--- src/rtl/mem_arbiter_pkg.sv ---
// Shared constants for the external byte-wide RAM arbiter: FSM states,
// request owners, size codes and the default IO-space address bit.
package mem_arbiter_pkg;

    localparam int unsigned IO_ADDR_BIT_DEFAULT = 17;

    typedef enum logic [1:0] {
        ST_IDLE,
        ST_READ,
        ST_WRITE,
        ST_DONE
    } state_t;

    typedef enum logic {
        OWN_FETCH,
        OWN_LSB
    } owner_t;

    typedef enum logic [1:0] {
        SZ_BYTE = 2'd0,
        SZ_HALF = 2'd1,
        SZ_WORD = 2'd2,
        SZ_WIDE = 2'd3
    } size_t;

    // Byte count for a size code; code 3 behaves as a word.
    function automatic logic [2:0] size_to_n(input logic [1:0] sz);
        case (sz)
            SZ_BYTE: return 3'd1;
            SZ_HALF: return 3'd2;
            default: return 3'd4;
        endcase
    endfunction

endpackage

--- src/rtl/mem_arbiter_byte_seq.sv ---
// mem_byte_seq: byte counter, base+offset address generation and the
// little-endian read-assembly register used by mem_arbiter.
// The counter is the byte offset to issue next; during reads the byte
// arriving on mem_din belongs to offset (count - 2).
module mem_byte_seq
    import mem_arbiter_pkg::*;
#(
    parameter int unsigned ADDR_W = 32
) (
    input  logic              clk_in,
    input  logic              rst_n_in,
    input  logic              rdy_in,
    input  logic              start_i,
    input  logic [ADDR_W-1:0] start_addr_i,
    input  logic [2:0]        start_n_i,
    input  logic              start_issued_i,
    input  logic              step_i,
    input  logic              cap_i,
    input  logic [7:0]        mem_din_i,
    output logic [2:0]        cnt_o,
    output logic [2:0]        n_o,
    output logic [ADDR_W-1:0] addr_o,
    output logic [31:0]       asm_o
);

    logic [ADDR_W-1:0] base_q;
    logic [2:0]        cnt_q;
    logic [2:0]        n_q;
    logic [31:0]       asm_q;
    logic [1:0]        lane;

    assign lane   = cnt_q[1:0] - 2'd2;
    assign cnt_o  = cnt_q;
    assign n_o    = n_q;
    assign addr_o = base_q + {{(ADDR_W-3){1'b0}}, cnt_q};

    // Assembled word including the byte currently on mem_din.
    always_comb begin
        asm_o = asm_q;
        asm_o[{lane, 3'b000} +: 8] = mem_din_i;
    end

    // Counter, base address and assembly register; frozen while rdy_in is low.
    always_ff @(posedge clk_in or negedge rst_n_in) begin
        if (!rst_n_in) begin
            base_q <= '0;
            cnt_q  <= '0;
            n_q    <= '0;
            asm_q  <= '0;
        end else if (rdy_in) begin
            if (start_i) begin
                base_q <= start_addr_i;
                n_q    <= start_n_i;
                cnt_q  <= start_issued_i ? 3'd1 : 3'd0;
                asm_q  <= '0;
            end else begin
                if (step_i) cnt_q <= cnt_q + 3'd1;
                if (cap_i)  asm_q <= asm_o;
            end
        end
    end

endmodule

--- src/rtl/mem_arbiter.sv ---
// mem_arbiter: owns the byte-wide RAM port, round-robin arbitrates fetch vs
// load/store, splits 1/2/4-byte requests into byte transactions and
// reassembles little-endian read data.
// Optional build macro MEM_IO_STALL_EN: IO-space store bytes wait while
// io_buffer_full is high.
module mem_arbiter
    import mem_arbiter_pkg::*;
#(
    parameter int unsigned ADDR_W      = 32,
    parameter int unsigned IO_ADDR_BIT = IO_ADDR_BIT_DEFAULT
) (
    input  logic              clk_in,
    input  logic              rst_n_in,
    input  logic              rdy_in,
    input  logic              flush_in,
    input  logic              if_req,
    input  logic [ADDR_W-1:0] if_addr,
    output logic              if_done,
    output logic [31:0]       if_data,
    input  logic              ls_req,
    input  logic              ls_we,
    input  logic [1:0]        ls_size,
    input  logic [ADDR_W-1:0] ls_addr,
    input  logic [31:0]       ls_wdata,
    output logic              ls_welcome,
    output logic              ls_done,
    output logic [31:0]       ls_rdata,
    input  logic [7:0]        mem_din,
    output logic [7:0]        mem_dout,
    output logic [ADDR_W-1:0] mem_a,
    output logic              mem_wr,
    input  logic              io_buffer_full
);

    state_t            state_q;
    owner_t            owner_q;      // also serves as last_grant
    logic [31:0]       wdata_q;
    logic [ADDR_W-1:0] mem_a_q;
    logic [7:0]        dout_q;
    logic              wr_q;
    logic              if_done_q, ls_done_q;
    logic [31:0]       if_data_q, ls_rdata_q;

    logic              grant_if, grant_ls, start;
    logic [ADDR_W-1:0] start_addr_d;
    logic              start_we_d;
    logic              stall_start, stall_step;
    logic              seq_step, seq_cap;
    logic [2:0]        seq_cnt, seq_n;
    logic [ADDR_W-1:0] seq_addr;
    logic [31:0]       seq_asm;

    // Round-robin grant: on contention the owner opposite last_grant wins.
    always_comb begin
        grant_if = 1'b0;
        grant_ls = 1'b0;
        if (if_req && ls_req) begin
            if (owner_q == OWN_FETCH) grant_ls = 1'b1;
            else                      grant_if = 1'b1;
        end else if (ls_req) begin
            grant_ls = 1'b1;
        end else if (if_req) begin
            grant_if = 1'b1;
        end
    end

    assign start        = (state_q == ST_IDLE) && !flush_in && (grant_if || grant_ls);
    assign start_addr_d = grant_ls ? ls_addr : if_addr;
    assign start_we_d   = grant_ls && ls_we;

`ifdef MEM_IO_STALL_EN
    assign stall_start = start_we_d && (start_addr_d[IO_ADDR_BIT -: 2] == 2'b11) && io_buffer_full;
    assign stall_step  = (seq_addr[IO_ADDR_BIT -: 2] == 2'b11) && io_buffer_full;
`else
    logic unused_io_full;
    assign unused_io_full = io_buffer_full;
    assign stall_start    = 1'b0;
    assign stall_step     = 1'b0;
`endif

    assign seq_step = ((state_q == ST_READ) && !flush_in)
                   || ((state_q == ST_WRITE) && (seq_cnt < seq_n) && !stall_step);
    assign seq_cap  = (state_q == ST_READ) && !flush_in && (seq_cnt >= 3'd2);

    mem_byte_seq #(.ADDR_W(ADDR_W)) u_seq (
        .clk_in         (clk_in),
        .rst_n_in       (rst_n_in),
        .rdy_in         (rdy_in),
        .start_i        (start),
        .start_addr_i   (start_addr_d),
        .start_n_i      (grant_ls ? size_to_n(ls_size) : 3'd4),
        .start_issued_i (!(start_we_d && stall_start)),
        .step_i         (seq_step),
        .cap_i          (seq_cap),
        .mem_din_i      (mem_din),
        .cnt_o          (seq_cnt),
        .n_o            (seq_n),
        .addr_o         (seq_addr),
        .asm_o          (seq_asm)
    );

    // Transaction FSM with registered RAM-side and requester-side outputs.
    always_ff @(posedge clk_in or negedge rst_n_in) begin
        if (!rst_n_in) begin
            state_q    <= ST_IDLE;
            owner_q    <= OWN_FETCH;
            wdata_q    <= '0;
            mem_a_q    <= '0;
            dout_q     <= '0;
            wr_q       <= 1'b0;
            if_done_q  <= 1'b0;
            ls_done_q  <= 1'b0;
            if_data_q  <= '0;
            ls_rdata_q <= '0;
        end else if (rdy_in) begin
            if_done_q <= 1'b0;
            ls_done_q <= 1'b0;
            case (state_q)
                ST_IDLE: begin
                    if (start) begin
                        owner_q <= grant_ls ? OWN_LSB : OWN_FETCH;
                        wdata_q <= ls_wdata;
                        mem_a_q <= start_addr_d;
                        dout_q  <= ls_wdata[7:0];
                        if (start_we_d) begin
                            wr_q    <= !stall_start;
                            state_q <= ST_WRITE;
                        end else begin
                            state_q <= ST_READ;
                        end
                    end
                end
                ST_READ: begin
                    if (flush_in) begin
                        state_q <= ST_IDLE;
                    end else begin
                        if (seq_cnt < seq_n) mem_a_q <= seq_addr;
                        if (seq_cnt == seq_n + 3'd1) begin
                            if (owner_q == OWN_FETCH) begin
                                if_data_q <= seq_asm;
                                if_done_q <= 1'b1;
                            end else begin
                                ls_rdata_q <= seq_asm;
                                ls_done_q  <= 1'b1;
                            end
                            state_q <= ST_DONE;
                        end
                    end
                end
                ST_WRITE: begin
                    // Flush is ignored here: the store is already committed.
                    if (seq_cnt < seq_n) begin
                        if (stall_step) begin
                            wr_q <= 1'b0;
                        end else begin
                            mem_a_q <= seq_addr;
                            dout_q  <= wdata_q[{seq_cnt[1:0], 3'b000} +: 8];
                            wr_q    <= 1'b1;
                        end
                    end else begin
                        wr_q <= 1'b0;
                        if (owner_q == OWN_FETCH) if_done_q <= 1'b1;
                        else                      ls_done_q <= 1'b1;
                        state_q <= ST_DONE;
                    end
                end
                default: state_q <= ST_IDLE;
            endcase
        end
    end

    assign if_done    = if_done_q;
    assign if_data    = if_data_q;
    assign ls_done    = ls_done_q;
    assign ls_rdata   = ls_rdata_q;
    assign ls_welcome = (state_q == ST_IDLE);
    assign mem_a      = mem_a_q;
    assign mem_dout   = dout_q;
    assign mem_wr     = wr_q & rdy_in;

endmodule

--- config.mk ---
export PLATFORM = asap7
export DESIGN_NAME = mem_arbiter
export DESIGN_NICKNAME = d
export VERILOG_FILES = /design/src/rtl/mem_arbiter_pkg.sv /design/src/rtl/mem_arbiter_byte_seq.sv /design/src/rtl/mem_arbiter.sv
export SDC_FILE = /design/constraint.sdc
export NUM_CORES = 1
export LEC_CHECK = 0
export BUFFER_PORTS_ARGS = -buffer_cell BUFx2_ASAP7_75t_R
export CORE_UTILIZATION = 52
export CORNER = TC
export CTS_CLUSTER_DIAMETER = 5
export DETAILED_ROUTE_END_ITERATION = 10
export MAX_ROUTING_LAYER = M5
export PLACE_DENSITY = 0.89
export REMOVE_ABC_BUFFERS = 1
export SLEW_MARGIN = 20
export SYNTH_ARGS = -nofsm -noshare
export SYNTH_HDL_FRONTEND = slang
export SYNTH_SLANG_ARGS = --single-unit
--- constraint.sdc ---
# times in ps, capacitances in fF
create_clock -name clk_in -period 377 [get_ports clk_in]
set_input_delay 75.4 -clock clk_in [delete_from_list [all_inputs] [get_ports clk_in]]
set_output_delay 75.4 -clock clk_in [all_outputs]
set_load 5 [all_outputs]
--- asap7_excerpts/config.mk ---
# Some lines of asap7/config.mk
# The design's config.mk overrides what is set with ?=.
export DONT_USE_CELLS          = *x1p*_ASAP7* *xp*_ASAP7*
export DONT_USE_CELLS          += SDF* ICG*
export MIN_ROUTING_LAYER       ?= M2
export MIN_CLK_ROUTING_LAYER   ?= M4
export MAX_ROUTING_LAYER       ?= M7
--- asap7_excerpts/tech.lef ---
# Some lines of asap7/lef/asap7_tech_1x_201209.lef
LAYER M1
  TYPE ROUTING ;
  DIRECTION VERTICAL ;
  PITCH 0.036 ;
  WIDTH 0.018 ;
END M1
LAYER M2
  TYPE ROUTING ;
  DIRECTION HORIZONTAL ;
  WIDTH 0.018 ;
  PITCH 0.045 0.036 ;
END M2
LAYER M3
  TYPE ROUTING ;
  DIRECTION VERTICAL ;
  PITCH 0.036 ;
  WIDTH 0.018 ;
END M3
LAYER M4
  TYPE ROUTING ;
  DIRECTION HORIZONTAL ;
  PITCH 0.048 ;
  WIDTH 0.024 ;
END M4
LAYER M5
  TYPE ROUTING ;
  DIRECTION VERTICAL ;
  PITCH 0.048 ;
  WIDTH 0.024 ;
END M5
LAYER M6
  TYPE ROUTING ;
  DIRECTION HORIZONTAL ;
  PITCH 0.064 ;
  WIDTH 0.032 ;
END M6
LAYER M7
  TYPE ROUTING ;
  DIRECTION VERTICAL ;
  PITCH 0.064 ;
  WIDTH 0.032 ;
  TYPE ROUTING ;
  DIRECTION VERTICAL ;
END M7
# Some lines of asap7/lef/asap7sc7p5t_28_R_1x_220121a.lef
SITE asap7sc7p5t
  CLASS CORE ;
  SIZE 0.054 BY 0.270 ;
END asap7sc7p5t
--- asap7_excerpts/setRC.tcl ---
# Some lines of asap7/setRC.tcl
# Resistance in kohm and capacitance in fF, per um of wire. Final timing uses extracted values instead.
set_layer_rc -layer M2 -resistance 4.62311E-02 -capacitance 1.84542E-01
set_layer_rc -layer M3 -resistance 3.63251E-02 -capacitance 1.53955E-01
set_layer_rc -layer M4 -resistance 2.03083E-02 -capacitance 1.89434E-01
set_layer_rc -layer M5 -resistance 1.93005E-02 -capacitance 1.71593E-01
set_layer_rc -layer M6 -resistance 1.18619E-02 -capacitance 1.76146E-01
set_layer_rc -layer M7 -resistance 1.25311E-02 -capacitance 1.47030E-01
set_wire_rc -signal -resistance 3.23151E-02 -capacitance 1.73323E-01
set_wire_rc -clock -resistance 5.13971E-02 -capacitance 1.44549E-01
--- asap7_excerpts/cells.lib ---
/* Parts of the Liberty data used for synthesis and timing (excerpt, values as in the source). It
   holds, for a selection of cell families, the type with the most total area after synthesis of the
   first run. Some cells of the worst setup path after synthesis of the first run are included.
   Delay tables are given for some arcs of that path, cut to the rows and columns near its slews and
   loads. Where several tables fit an arc's edges, the slowest sets its delay; tables that set no
   delay on this path are left out. All files have the units and conditions of the first. Other
   cells, attributes and tables are omitted. */
/* asap7/lib/NLDM/asap7sc7p5t_INVBUF_RVT_TT_nldm_220122.lib.gz */
library (asap7sc7p5t_INVBUF_RVT_TT_nldm_211120) {
  delay_model : table_lookup;
  capacitive_load_unit (1,ff);
  leakage_power_unit : "1pW";
  time_unit : "1ps";
  voltage_unit : "1V";
  nom_temperature : 25;
  nom_voltage : 0.7;
  operating_conditions (PVT_0P7V_25C) {
    process : 1;
    temperature : 25;
    voltage : 0.7;
  }
  lu_table_template (delay_template_7x7_x1) {
    variable_1 : input_net_transition;
    variable_2 : total_output_net_capacitance;
  }
  cell (BUFx6f_ASAP7_75t_R) {
    area : 0.1458;
    pin (Y) {
      direction : output;
      function : "A";
      timing () {
        related_pin : "A";
        timing_sense : positive_unate;
        timing_type : combinational;
        cell_fall (delay_template_7x7_x1) {
          index_1 ("20, 40, 80");
          index_2 ("2.88, 5.76, 11.52");
          values ( \
            "21.2604, 23.4789, 27.2467", \
            "27.2737, 29.6023, 33.501", \
            "35.5785, 38.1133, 42.1747" \
          );
        }
      }
    }
    pin (A) {
      direction : input;
      capacitance : 1.20287;
    }
  }
}
/* asap7/lib/NLDM/asap7sc7p5t_OA_RVT_TT_nldm_211120.lib.gz */
library (asap7sc7p5t_OA_RVT_TT_nldm_211120) {
  cell (OA21x2_ASAP7_75t_R) {
    area : 0.10206;
    leakage_power () {
      value : 177.822;
    }
    pin (Y) {
      direction : output;
      function : "(A1 * B) + (A2 * B)";
    }
    pin (A1) {
      direction : input;
      capacitance : 0.554684;
    }
    pin (A2) {
      direction : input;
      capacitance : 0.584891;
    }
    pin (B) {
      direction : input;
      capacitance : 0.572654;
    }
  }
}
/* asap7/lib/NLDM/asap7sc7p5t_SEQ_RVT_TT_nldm_220123.lib */
library (asap7sc7p5t_SEQ_RVT_TT_nldm_220123) {
  lu_table_template (delay_template_7x7) {
    variable_1 : input_net_transition;
    variable_2 : total_output_net_capacitance;
  }
  cell (DFFASRHQNx1_ASAP7_75t_R) {
    area : 0.37908;
    leakage_power () {
      value : 288.555;
    }
    pin (QN) {
      direction : output;
      function : "IQN";
      timing () {
        related_pin : "CLK";
        timing_sense : non_unate;
        timing_type : rising_edge;
        cell_fall (delay_template_7x7) {
          index_1 ("5, 10");
          index_2 ("0.72, 1.44");
          values ( \
            "52.3163, 58.133", \
            "54.0278, 59.8579" \
          );
        }
      }
    }
    pin (CLK) {
      direction : input;
      capacitance : 0.462899;
    }
    pin (D) {
      direction : input;
      capacitance : 0.561679;
    }
    pin (RESETN) {
      direction : input;
      capacitance : 0.73979;
    }
    pin (SETN) {
      direction : input;
      capacitance : 1.07945;
    }
    ff (IQN,IQNN) {
      clear : "!SETN";
      clocked_on : "CLK";
      next_state : "!D";
      preset : "!RESETN";
    }
  }
}
/* asap7/lib/NLDM/asap7sc7p5t_SIMPLE_RVT_TT_nldm_211120.lib.gz */
library (asap7sc7p5t_SIMPLE_RVT_TT_nldm_211120) {
  lu_table_template (delay_template_7x7_x1) {
    variable_1 : input_net_transition;
    variable_2 : total_output_net_capacitance;
  }
  cell (AND2x2_ASAP7_75t_R) {
    area : 0.08748;
    pin (Y) {
      direction : output;
      function : "(A * B)";
      timing () {
        related_pin : "B";
        timing_sense : positive_unate;
        timing_type : combinational;
        cell_rise (delay_template_7x7_x1) {
          index_1 ("5, 10, 20");
          index_2 ("1.44, 2.88, 5.76");
          values ( \
            "19.3874, 22.9997, 29.2926", \
            "21.042, 24.6474, 30.9179", \
            "24.0901, 27.6689, 33.958" \
          );
        }
      }
    }
    pin (A) {
      direction : input;
      capacitance : 0.483326;
    }
    pin (B) {
      direction : input;
      capacitance : 0.526322;
    }
  }
  cell (FAx1_ASAP7_75t_R) {
    area : 0.20412;
    pin (CON) {
      direction : output;
      function : "(!A * !B) + (!A * !CI) + (!B * !CI)";
      timing () {
        related_pin : "CI";
        timing_sense : negative_unate;
        timing_type : combinational;
        when : "(A * !B)";
        cell_fall (delay_template_7x7_x1) {
          index_1 ("20, 40");
          index_2 ("1.44, 2.88");
          values ( \
            "23.1991, 31.6901", \
            "29.6789, 38.1638" \
          );
        }
      }
    }
    pin (SN) {
      direction : output;
      function : "(A * B * !CI) + (A * !B * CI) + (!A * B * CI) + (!A * !B * !CI)";
    }
    pin (A) {
      direction : input;
      capacitance : 1.82696;
    }
    pin (B) {
      direction : input;
      capacitance : 1.99671;
    }
    pin (CI) {
      direction : input;
      capacitance : 1.49446;
    }
  }
  cell (NAND2x1_ASAP7_75t_R) {
    area : 0.08748;
    leakage_power () {
      value : 91.2355;
    }
    pin (Y) {
      direction : output;
      function : "(!A) + (!B)";
    }
    pin (A) {
      direction : input;
      capacitance : 0.990183;
    }
    pin (B) {
      direction : input;
      capacitance : 0.990331;
    }
  }
  cell (NOR2x1_ASAP7_75t_R) {
    area : 0.08748;
    pin (Y) {
      direction : output;
      function : "(!A * !B)";
      timing () {
        related_pin : "A";
        timing_sense : negative_unate;
        timing_type : combinational;
        cell_rise (delay_template_7x7_x1) {
          index_1 ("20, 40");
          index_2 ("1.44, 2.88");
          values ( \
            "16.6966, 22.4117", \
            "20.6124, 27.3509" \
          );
        }
      }
    }
    pin (A) {
      direction : input;
      capacitance : 1.00136;
    }
    pin (B) {
      direction : input;
      capacitance : 1.01718;
    }
  }
  cell (OR4x1_ASAP7_75t_R) {
    area : 0.10206;
    pin (Y) {
      direction : output;
      function : "(A) + (B) + (C) + (D)";
      timing () {
        related_pin : "A";
        timing_sense : positive_unate;
        timing_type : combinational;
        cell_fall (delay_template_7x7_x1) {
          index_1 ("10, 20, 40, 80");
          index_2 ("0.72, 1.44, 2.88");
          values ( \
            "32.5444, 36.6141, 43.2247", \
            "34.8746, 38.9533, 45.5377", \
            "40.6072, 44.657, 51.1899", \
            "49.3428, 53.5045, 60.4767" \
          );
        }
      }
    }
    pin (A) {
      direction : input;
      capacitance : 0.596175;
    }
    pin (B) {
      direction : input;
      capacitance : 0.551855;
    }
    pin (C) {
      direction : input;
      capacitance : 0.547777;
    }
    pin (D) {
      direction : input;
      capacitance : 0.567232;
    }
  }
}
Word level (Yosys, flattened, before mapping)
Cells that the tools add are included.
- flip-flop bits (word level): 212
- input port bits: 114
- output and inout bits: 108
- logic and storage cells: 104
- $add $sub $neg: 5
- magnitude comparators: 2
- eq/ne operators: 10
- shift-type cells: 3
- multiplexer cells: 41
- bitwise logic cells: 3
- reductions and logical operators: 26
- operator list (operator ; count):
    32-bit two-way mux ; 6
    32-bit one-hot mux with 3 select lines ; 1
    32-bit by 3-bit adder with 32-bit output ; 1
    32-bit bitwise mux ; 1
    8-bit by 7-bit variable shift with 32-bit output, first input constant ; 1
    32-bit by 6-bit indexed part select with 8-bit output ; 1
    8-bit by 7-bit indexed part select with 32-bit output ; 1
    1-bit two-way mux ; 17
    8-bit two-way mux ; 2
    8-bit one-hot mux with 2 select lines ; 1
    4-bit AND reduction ; 4
    2-bit two-way mux ; 5
    5-bit AND reduction ; 2
    3-bit two-way mux ; 3
    1-bit logical AND ; 7
    5-bit negator with 7-bit output ; 1
    3-bit by 1-bit adder with 3-bit output, second input constant ; 2
    2-bit by 1-bit inequality test with 1-bit output, second input constant ; 3
    1-bit one-hot mux with 2 select lines ; 3
    2-bit one-hot mux with 3 select lines ; 1
    3-bit one-hot mux with 2 select lines ; 1
    2-bit AND reduction ; 3
    2-bit nonzero test ; 3
    2-bit by 1-bit equality test with 1-bit output, second input constant ; 2
    other kinds (14) ; 18

Logic depth before layout (Yosys ltp)
Gate-level depths: netlist of the first run.
- word-level depth: 7
- mapped depth: 10
- mapped depth without buffers: 8

Modules after synthesis
From an unflattened synthesis of the first run, not the netlist that was laid out.
- cell total of the unflattened synthesis: 1309
- area total of the unflattened synthesis: 184.408 um^2
- by module, submodules not included (module ; times used ; cells each ; area an instance (um^2)):
    mem_arbiter ; 1 ; 908 ; 126.642
    mem_byte_seq ; 1 ; 401 ; 57.766

Least setup slack after synthesis of the first run
OpenSTA, ideal clock, no wires.
- kind: reg-to-reg
- from: reg u_seq.cnt_q[0], in the netlist u_seq.cnt_o[0]
- to: reg mem_a_q[22], in the netlist mem_a[22]
- setup time: 18.9 ps
- data arrival time: 375.8 ps
- data required time: 358.1 ps
- setup slack: -17.7 ps
- stages on the path, launching flop included: 11
- path buffers: 2
- period minus slack after synthesis: 394.7 ps
- path through: DFFASRHQNx1 BUFx6f BUFx2 NOR2x1 FAx1 MAJx2 OR5x1 OR4x1 XOR2x2 AND2x2 OA22x2
- cells in the longest elaborated chain, start to end: 4
- elaborated cells between the ends (all ways): 5
- ends and longest elaborated chain (what ; line ; RTL):
    from (decl) ; mem_arbiter_byte_seq.sv:27 ; logic [2:0] cnt_q;
    from (signal assigned) ; mem_arbiter_byte_seq.sv:54 ; cnt_q <= start_issued_i ? 3'd1 : 3'd0;
    from (signal assigned) ; mem_arbiter_byte_seq.sv:57 ; if (step_i) cnt_q <= cnt_q + 3'd1;
    32-bit by 3-bit adder with 32-bit output or 3-bit < comparator (tied branches) ; mem_arbiter_byte_seq.sv:35, mem_arbiter.sv:137, mem_arbiter.sv:152 ;
    32-bit two-way mux * ; mem_arbiter.sv:152 ; if (seq_cnt < seq_n) begin
    32-bit two-way mux ; mem_arbiter.sv:134 ; if (flush_in) begin
    32-bit one-hot mux with 3 select lines * ; mem_arbiter.sv:118 ; case (state_q)
    to (signal assigned) ; mem_arbiter.sv:123 ; mem_a_q <= start_addr_d;
    to (signal assigned) ; mem_arbiter.sv:137 ; if (seq_cnt < seq_n) mem_a_q <= seq_addr;
    to (signal assigned) ; mem_arbiter.sv:156 ; mem_a_q <= seq_addr;
    to (decl) ; mem_arbiter.sv:38 ; logic [ADDR_W-1:0] mem_a_q;
Every way passes the cells marked *; elsewhere a longest branch is shown, timed or not. The select of a mux whose other input is x is not followed.
A chain may end at the register's enable or synchronous reset.

Worst setup path after layout of the first run
Same ends and word-level chain as after synthesis.

Use of the excerpt's cells after synthesis of the first run
- instances and area (cell ; count ; total area (um^2)):
    DFFASRHQNx1 ; 212 ; 80.365
    OA21x2 ; 128 ; 13.064
    NAND2x1 ; 138 ; 12.072
    AND2x2 ; 59 ; 5.161
    NOR2x1 ; 23 ; 2.012
    OR4x1 ; 18 ; 1.837
    BUFx6f ; 2 ; 0.292
    FAx1 ; 1 ; 0.204
    types not in the excerpt (29) ; 619 ; 52.138
    all cells ; 1200 ; 167.145

Cell delays on the worst setup path before layout of the first run
OpenSTA, ideal clock, no wires.
- kind: reg-to-reg
- launch clock arrival: 0.0 ps
- arcs (cell ; arc ; transitions ; input transition (ps) ; fanout ; load (fF) ; cell delay (ps)):
    DFFASRHQNx1 ; CLK -> QN ; rise -> fall ; 0.0 ; 1 ; 1.20 ; 54.5
    BUFx6f ; A -> Y ; fall -> fall ; 25.6 ; 8 ; 5.21 ; 24.8
    BUFx2 ; A -> Y ; fall -> fall ; 11.0 ; 10 ; 6.13 ; 29.5
    NOR2x1 ; A -> Y ; fall -> rise ; 24.9 ; 2 ; 2.60 ; 22.5
    FAx1 ; CI -> CON ; rise -> fall ; 33.2 ; 2 ; 1.79 ; 29.5
    MAJx2 ; C -> Y ; fall -> fall ; 38.5 ; 3 ; 1.54 ; 36.7
    OR5x1 ; D -> Y ; fall -> fall ; 13.3 ; 3 ; 2.24 ; 55.1
    OR4x1 ; A -> Y ; fall -> fall ; 27.5 ; 3 ; 2.62 ; 46.5
    XOR2x2 ; B -> Y ; fall -> rise ; 27.1 ; 1 ; 0.53 ; 37.4
    AND2x2 ; B -> Y ; rise -> rise ; 9.3 ; 1 ; 0.50 ; 18.5
    OA22x2 ; B1 -> Y ; rise -> rise ; 8.2 ; 1 ; 0.56 ; 20.9
- data arrival time: 375.8 ps
- data required time: 358.1 ps
- setup slack: -17.7 ps

==> key figures, run 1 <==
Floorplanning
  – Die width: 19.9 µm
  – DIE AREA: 397 µm²
  – FP Rows: 66
  – IO Pins: 222
  – Starting Density: 0.525
  – Core footprint: 319 µm²
  – Vert. Die Dim: 19.9 µm

Logic synthesis
  – Post-synth ARST share: 1.00
  – Yosys reg bits: 212
  – Syn Area/Cell: 0.139 µm²
  – Main combinational cell family by area after synthesis: compound AO/OA/AOI/OAI gates
  – Post-synth top area share: 0.481
  – Simple-Gate Fraction of Synth Area: 0.181
  – Distinct cells, synth: 37
  – Cell Area, Synth: 167 µm²
  – Top_reg_cell synth: DFFASRHQNx1
  – Compound-Gate Fraction of Synth Area: 0.234
  – Adder-cell share of the synthesized area: 0.00201
  – Post-synthesis instance total: 1200
  – Sequential fraction of the synthesis area: 0.481
  – YS warnings: 1
  – Synth area leaders: DFFASRHQNx1 48%, OA21x2 7.8%, NAND2x1 7.2%, AO21x1 6.2%, INVx1 4.7%
  – Cell accounting for the most synthesized area: DFFASRHQNx1
  – Top-count cell post-synth: DFFASRHQNx1
  – Xor and xnor area share after synthesis: 0.0224
  – Most instantiated cells after synthesis: 212 x DFFASRHQNx1, 180 x INVx1, 138 x NAND2x1, 128 x OA21x2, 119 x AO21x1

CTS
  – Clk slew on worst S/H paths: 15 ps
  – Htree depth: 1
  – CTS Buffer Depth: 3
  – Total CTS buffers: 29
  – Clock Latency Late Sink: 100 ps
  – Clk sinks: 212
  – Root Driver: BUFx4
  – CTS tree: built

Worst hold path
  – Min-delay worst type: in -> reg

Run
  – Max-Cap Viols: 0

Detailed routing
  – Routed length on M3: 1800 µm
  – # DRC: 0
  – Drt wl/cell: 2.05 µm
  – ANT nets after route: 0
  – Initial DRC Count: 335
  – Via/cell ratio: 7.09
  – Wl on M2: 1220 µm
  – DRT Wirelength: 3710 µm
  – Via count: 12900
  – 1st-pass router iterations: 4
  – M4 routed WL: 536 µm

Global routing
  – Number of global-route vias before repair: 11800
  – Largest net degree at the start of global routing: 62
  – Total GRT Usage: 0.146
  – First-pass GRT wire length: 5840 µm
  – GRT overflow: 0

Place
  – RePlAce Congestion: 0.641
  – Placed cell count: 1737
  – Post-DP Area: 196 µm²
  – Port bufs: 220
  – Dpl hpwl: 2660 µm

Timing
  – Period utilisation layout: 0.980
  – Relative slew slack: 0.486
  – Highest Clock Rate: 2.71 GHz
  – Max Slew Vio Count: 0
  – # setup viols final: 0
  – Fin. Hold Viols: 0
  – TNS Setup: 0 ps
  – Min Tclk post-route: 369 ps
  – RSZ-0062 raised after global routing: true
  – Worst Tran Pin Value: 164 ps
  – Setup Skew: 8.08 ps

Critical path
  – Crit path cell chain: NOR2x1, FAx1, MAJx2, OR5x1, OR4x1, XOR2x2, AND2x2, OA22x2
  – WS Path Type: reg -> reg
  – Startpoint types: register
  – Slowest stage delay, CP: 72 ps
  – Endpoint class of the critical path: register
  – Worst EP arrival: 448 ps
  – Worst EP required: 456 ps
  – Slowest library cell on the worst path: DFFASRHQNx1
  – Max FO, Critical Path: 3

Power and ir drop
  – NetSw: 1590 µW
  – Switching share of total power: 0.397
  – Worst VDD drop: 0.00653 V
  – Clk pwr share: 0.146
  – Int Pwr: 2420 µW
  – Sequential share of power: 0.331
  – Logic pwr share: 0.523
  – P_leak: 0.148 µW
  – Pwr Density: 19500 mW/mm²

Cells and area
  – Antenna diode count: 0
  – Non-Filler Instances: 1812
  – Design area: 205 µm²
  – Share of layout cells above drive strength 1: 0.364
  – Nets@finish: 1778
  – Area added between synthesis and finish: 22.7%

Run status
  – Run status: complete, no violations
-- through the flow --
| stage | hold WS (ps) | power (µW) | setup WS [ps] | utilization |
|---|---|---|---|---|
| global placement | 57.5 | 3360 | 7.80 | 0.614 |
| floorplan | 54.2 | 2920 | -210 | - |
| finish | 8.19 | 4010 | 7.63 | 0.644 |
| global route | 2.23 | 4130 | -3.86 | 0.644 |
| CTS | 0.209 | 3980 | 4.17 | 0.642 |
| detailed placement | 57.7 | 3400 | 5.00 | 0.614 |
-- cell type report --
| cell class | count | area [µm²] |
|---|---|---|
| multi-input cells | 735 | 73.5 |
| fillers | 1494 | 113 |
| well taps | 132 | 3.85 |
| clock buffers | 44 | 6.78 |
| flip-flops and latches | 212 | 80.4 |
| tie cells | 212 | 9.27 |
| inverters | 181 | 7.93 |
| repair buffers | 292 | 22.9 |
| clock inverters | 4 | 0.569 |
-- power by group through the flow --
stage               Sequential [µW]  Clock (µW)  Combinational, µW
global placement               1330           0               2030
finish                         1330         586               2100
detailed placement             1340           0               2060
floorplan                      1360           0               1560
global route                   1340         611               2180
CTS                            1320         588               2070
-- placed cells by master (no fill, tap or decap), types with 37 or more instances in the layout --
master / n
TIEHIx1: 212
NAND2x1: 138
DFFASRHQNx1: 212
AND2x2: 59
AO21x1: 119
BUFx3: 37
BUFx2: 248
INVx1: 180
OA21x2: 128
AND3x1: 50
OA211x2: 43
-- path summary, 6_finish.rpt --
check,cells after the start,slack [ps],startpoint,end
min reg2reg,1,58,mem_a[6]$_DFFE_PN0P_,mem_a[6]$_DFFE_PN0P_
min in group asynchronous,3,10,rst_n_in,u_seq.asm_q[11]$_DFFE_PN0P_
max reg2reg,8,8,u_seq.cnt_o[0]$_DFFE_PN0P_,mem_a[22]$_DFFE_PN0P_
max,8,8,u_seq.cnt_o[0]$_DFFE_PN0P_,mem_a[22]$_DFFE_PN0P_
max in group asynchronous,4,265,rst_n_in,u_seq.base_q[12]$_DFFE_PN0P_
min,3,8,ls_wdata[31],wdata_q[31]$_DFFE_PN0P_
-- critical path: cells and delay by family, from the launching register on --
family | cells | cell delay (ps)
AOI/OAI and AO/OA | 1 | 22
xor gates and xnor gates | 1 | 39
adders and majority gates | 2 | 65
DFF | 1 | 72
and+or+nand+nor | 4 | 150
-- layer usage --
layer  up-vias  track usage  part of all wire
M4         141       0.0330              0.14
M5           0       0.0255             0.039
M2        6922        0.261              0.33
M1        4728            -                 -
M6           0            -                 0
M3        1064        0.228              0.49
M7           -            -                 0
-- cell families after synthesis --
family	count (synthesis)
AO/OA/AOI/OAI	373
AND/OR/NAND/NOR	337
buffers and inverters	252
flip-flops	212
XOR/XNOR	23
adder cells (fa/ha/maj)	2
other	1
-- what timing repair did --
action	CTS	global route
hold buffers	19	2
setup endpoints to repair	0	5
resized for setup	0	2
hold endpoints to repair	58	2
setup buffers	0	5
-- sequential cells by signal, summed over array words and instances (netlist names), 2 cells and up --
register,count
mem_a,32
wdata_q,32
state_q,2
mem_dout,8
ls_rdata,32
u_seq.n_o,3
u_seq.cnt_o,3
u_seq.base_q,32
if_data,32
u_seq.asm_q,32
Note: power is estimated with default switching activity, not from simulation.
==> run 2: changes to the inputs <==
ABC_AREA = 1   (was not set)
CORE_UTILIZATION = 53   (was 52)
==> key figures, run 2 <==
Run status
  – Run status: complete, no violations

Critical path
  – WS Path Type: reg -> reg
  – Slowest stage delay, CP: 75 ps (+4 ps)
  – Endpoint class of the critical path: register
  – Worst EP required: 450 ps (-6 ps)
  – Crit path cell chain: BUFx3, XOR2x1, XOR2x2, NOR2x2, NAND2x2, BUFx6f, OAI21x1, NAND2x1
  – Critical path launch point: u_seq.cnt_o[2]$_DFFE_PN0P_
  – Slowest library cell on the worst path: DFFASRHQNx1
  – Startpoint types: register
  – Reg2reg start: u_seq.cnt_o[2]$_DFFE_PN0P_
  – Worst EP arrival: 412 ps (-36 ps)
  – Max FO, Critical Path: 35 (+32)

Place
  – Worst slack at placement: 40.7 ps (+35.7 ps)
  – RePlAce Congestion: 0.640 (-0.11%)
  – Dpl hpwl: 3130 µm (+18%)
  – Port bufs: 220 (unchanged)

Global routing
  – GRT overflow: 0 (unchanged)
  – Largest net degree at the start of global routing: 55 (-11%)
  – Number of global-route vias before repair: 13500 (+14%)
  – First-pass GRT wire length: 6780 µm (+16%)
  – Total GRT Usage: 0.148 (+0.00249)

Logic synthesis
  – Most instantiated cells after synthesis: 219 x INVx1, 212 x DFFASRHQNx1, 194 x NAND2x1, 160 x NOR2x1, 139 x OAI21x1
  – YS warnings: 1 (unchanged)
  – Distinct cells, synth: 37 (unchanged)
  – Cell Area, Synth: 195 µm² (+17%)
  – Adder-cell share of the synthesized area: 0.00105 (-0.000960)
  – Top-count cell post-synth: INVx1
  – Post-synth ARST share: 1.00 (unchanged)
  – Yosys reg bits: 212 (unchanged)
  – Sequential fraction of the synthesis area: 0.412 (-0.0687)
  – Top_reg_cell synth: DFFASRHQNx1
  – Post-synthesis instance total: 1442 (+20%)
  – Synth area leaders: DFFASRHQNx1 41%, NAND2x1 8.7%, OAI21x1 8.3%, NOR2x1 7.2%, NAND3x1 6.0%
  – Simple-Gate Fraction of Synth Area: 0.269 (+0.0885)
  – Cell accounting for the most synthesized area: DFFASRHQNx1
  – Post-synth top area share: 0.412 (-0.0687)
  – Main combinational cell family by area after synthesis: simple AND/OR/NAND/NOR gates
  – Compound-Gate Fraction of Synth Area: 0.216 (-0.0187)
  – Syn Area/Cell: 0.135 µm² (-2.9%)
  – Xor and xnor area share after synthesis: 0.00912 (-0.0133)

Timing
  – RSZ-0062 raised after global routing: false
  – Relative slew slack: 0.554 (+0.0682)
  – Worst Tran Pin Value: 143 ps (-21.8 ps)
  – Min Tclk post-route: 339 ps (-30.8 ps)
  – Highest Clock Rate: 2.95 GHz (+9.1%)
  – Setup Skew: 8.04 ps (-0.0443 ps)
  – Fin. Hold Viols: 0 (unchanged)
  – Max Slew Vio Count: 0 (unchanged)
  – TNS Setup: 0 ps (unchanged)
  – Setup WS post-layout: 38.4 ps (+30.8 ps)
  – # setup viols final: 0 (unchanged)
  – Period utilisation layout: 0.898 (-0.0817)

Floorplanning
  – Vert. Die Dim: 21.2 µm (+6.3%)
  – FP Rows: 70 (+6.1%)
  – Core footprint: 361 µm² (+13%)
  – DIE AREA: 449 µm² (+13%)
  – IO Pins: 222 (unchanged)
  – Starting Density: 0.540 (+0.0150)
  – Die width: 21.2 µm (+6.3%)

CTS
  – Post_cts resized: 0 (unchanged)
  – Total CTS buffers: 35 (+21%)
  – CTS Buffer Depth: 3 (unchanged)
  – Root Driver: BUFx4
  – Clk slew on worst S/H paths: 15 ps (about the same)
  – Clk sinks: 212 (unchanged)
  – CTS tree: built
  – Htree depth: 2 (+1)
  – Clock Latency Late Sink: 95 ps (-5 ps)

Detailed routing
  – Initial DRC Count: 272 (-19%)
  – ANT nets after route: 0 (unchanged)
  – DRT Wirelength: 4230 µm (+14%)
  – Via/cell ratio: 6.87 (-3.1%)
  – 1st-pass router iterations: 3 (-1)
  – Via count: 14200 (+11%)
  – Drt wl/cell: 2.05 µm (about the same)
  – # DRC: 0 (unchanged)

Power and ir drop
  – Final Power: 4050 µW (+0.99%)
  – Pwr Density: 17300 mW/mm² (-11%)
  – P_leak: 0.160 µW (+8.2%)
  – Worst VDD drop: 0.00550 V (-16%)

Run
  – Max-Cap Viols: 0 (unchanged)

Cells and area
  – Area added between synthesis and finish: 19.8%
  – Share of layout cells above drive strength 1: 0.254 (-0.110)
  – Commonest non-fill, non-tap cell in the layout: BUFx2
  – Antenna diode count: 0 (unchanged)
  – Nets@finish: 2016 (+13%)
  – Final core utilization: 0.647 (+0.00255)
  – Commonest non-fill, non-tap cells in the layout: 249 x BUFx2, 216 x INVx1, 212 x DFFASRHQNx1, 212 x TIEHIx1, 194 x NAND2x1

Worst hold path
  – Worst hold path startpoint: if_addr[22]
  – Min-delay worst type: in -> reg
==> run 2: cell types whose count changed in the layout (fill, tap and decap cells not counted), sizes merged, moves of 42 or more <==
cell	delta
AOI21	+55
INV	+52
NAND2	+60
NAND3	+71
NOR2	+141
OA21	-115
OA211	-42
OAI21	+122
==> run 2: logic make-up (layout without fill, tap and decap cells) <==
logic type                 after synthesis  after routing
and+or+nand+nor                        531            531
DFF                                    212            212
AOI/OAI and AO/OA                      380            380
other                                    1            212
adders and majority gates                1              1
xor gates and xnor gates                11             11
buffers and inverters                  306            581
==> run 2: worst paths after layout <==
kind | end | slack (ps) | cells past startpoint
min in group asynchronous | if_data[5]$_DFFE_PN0P_ | 9 | 3
worst max register to register | ls_rdata[28]$_DFFE_PN0P_ | 38 | 8
max in group asynchronous | u_seq.n_o[0]$_DFFE_PN0P_ | 265 | 4
worst max-delay path | ls_rdata[28]$_DFFE_PN0P_ | 38 | 8
worst min-delay path | u_seq.base_q[22]$_DFFE_PN0P_ | 6 | 3
worst min register to register | ls_rdata[17]$_DFFE_PN0P_ | 66 | 3
==> run 2: cell type report <==
| class | instances | area, µm² |
|---|---|---|
| clock buffers | 50 | 8.59 |
| clock inverters | 14 | 1.74 |
| fillers | 1785 | 128 |
| inverters | 224 | 9.99 |
| multi-input cells | 923 | 96.5 |
| flip-flops and latches | 212 | 80.4 |
| well taps | 140 | 4.08 |
| tie cells | 212 | 9.27 |
| repair buffers | 293 | 23.1 |
==> run 2: routing by layer <==
| layer | GRT usage | up-vias | wire length, µm |
|---|---|---|---|
| M1 | - | 5285 | - |
| M2 | 0.264 | 7720 | 1460 |
| M3 | 0.236 | 1032 | 2120 |
| M4 | 0.0269 | 173 | 495 |
| M5 | 0.0282 | 0 | 155 |
| M6 | - | 0 | 0 |
| M7 | - | - | 0 |
==> run 2: worst max-delay path: cells and delay by family (launching register included) <==
| family | cells | cell delay, ps |
|---|---|---|
| buffers and inverters | 2 | 69 |
| XOR/XNOR | 2 | 68 |
| flip-flops | 1 | 75 |
| AND/OR/NAND/NOR | 3 | 51 |
| AO/OA/AOI/OAI | 1 | 23 |
==> run 2: where the power goes <==
| group | leakage, µW | switching (µW) | total (µW) | internal, µW |
|---|---|---|---|---|
| sequential | 0.0336 | 176 | 1150 | 974 |
| clock | 0.0134 | 299 | 759 | 460 |
| combinational | 0.113 | 1370 | 2140 | 770 |
| total | 0.160 | 1850 | 4050 | 2200 |
==> run 2: through the flow <==
| step | hold slack, ps | std cells | cell area (µm²) |
|---|---|---|---|
| floorplan | 54.2 | 1571 | 196 |
| global route | 0.722 | 2068 | 234 |
| CTS | 0.123 | 2059 | 233 |
| detailed placement | 66.5 | 1976 | 221 |
| finish | 6.10 | 2068 | 234 |
| global placement | 65.7 | 1976 | 221 |
==> run 2: what timing repair did <==
item                      in CTS  in global routing
setup buffers                  0                  0
hold buffers                  19                  9
hold endpoints to repair      60                  9
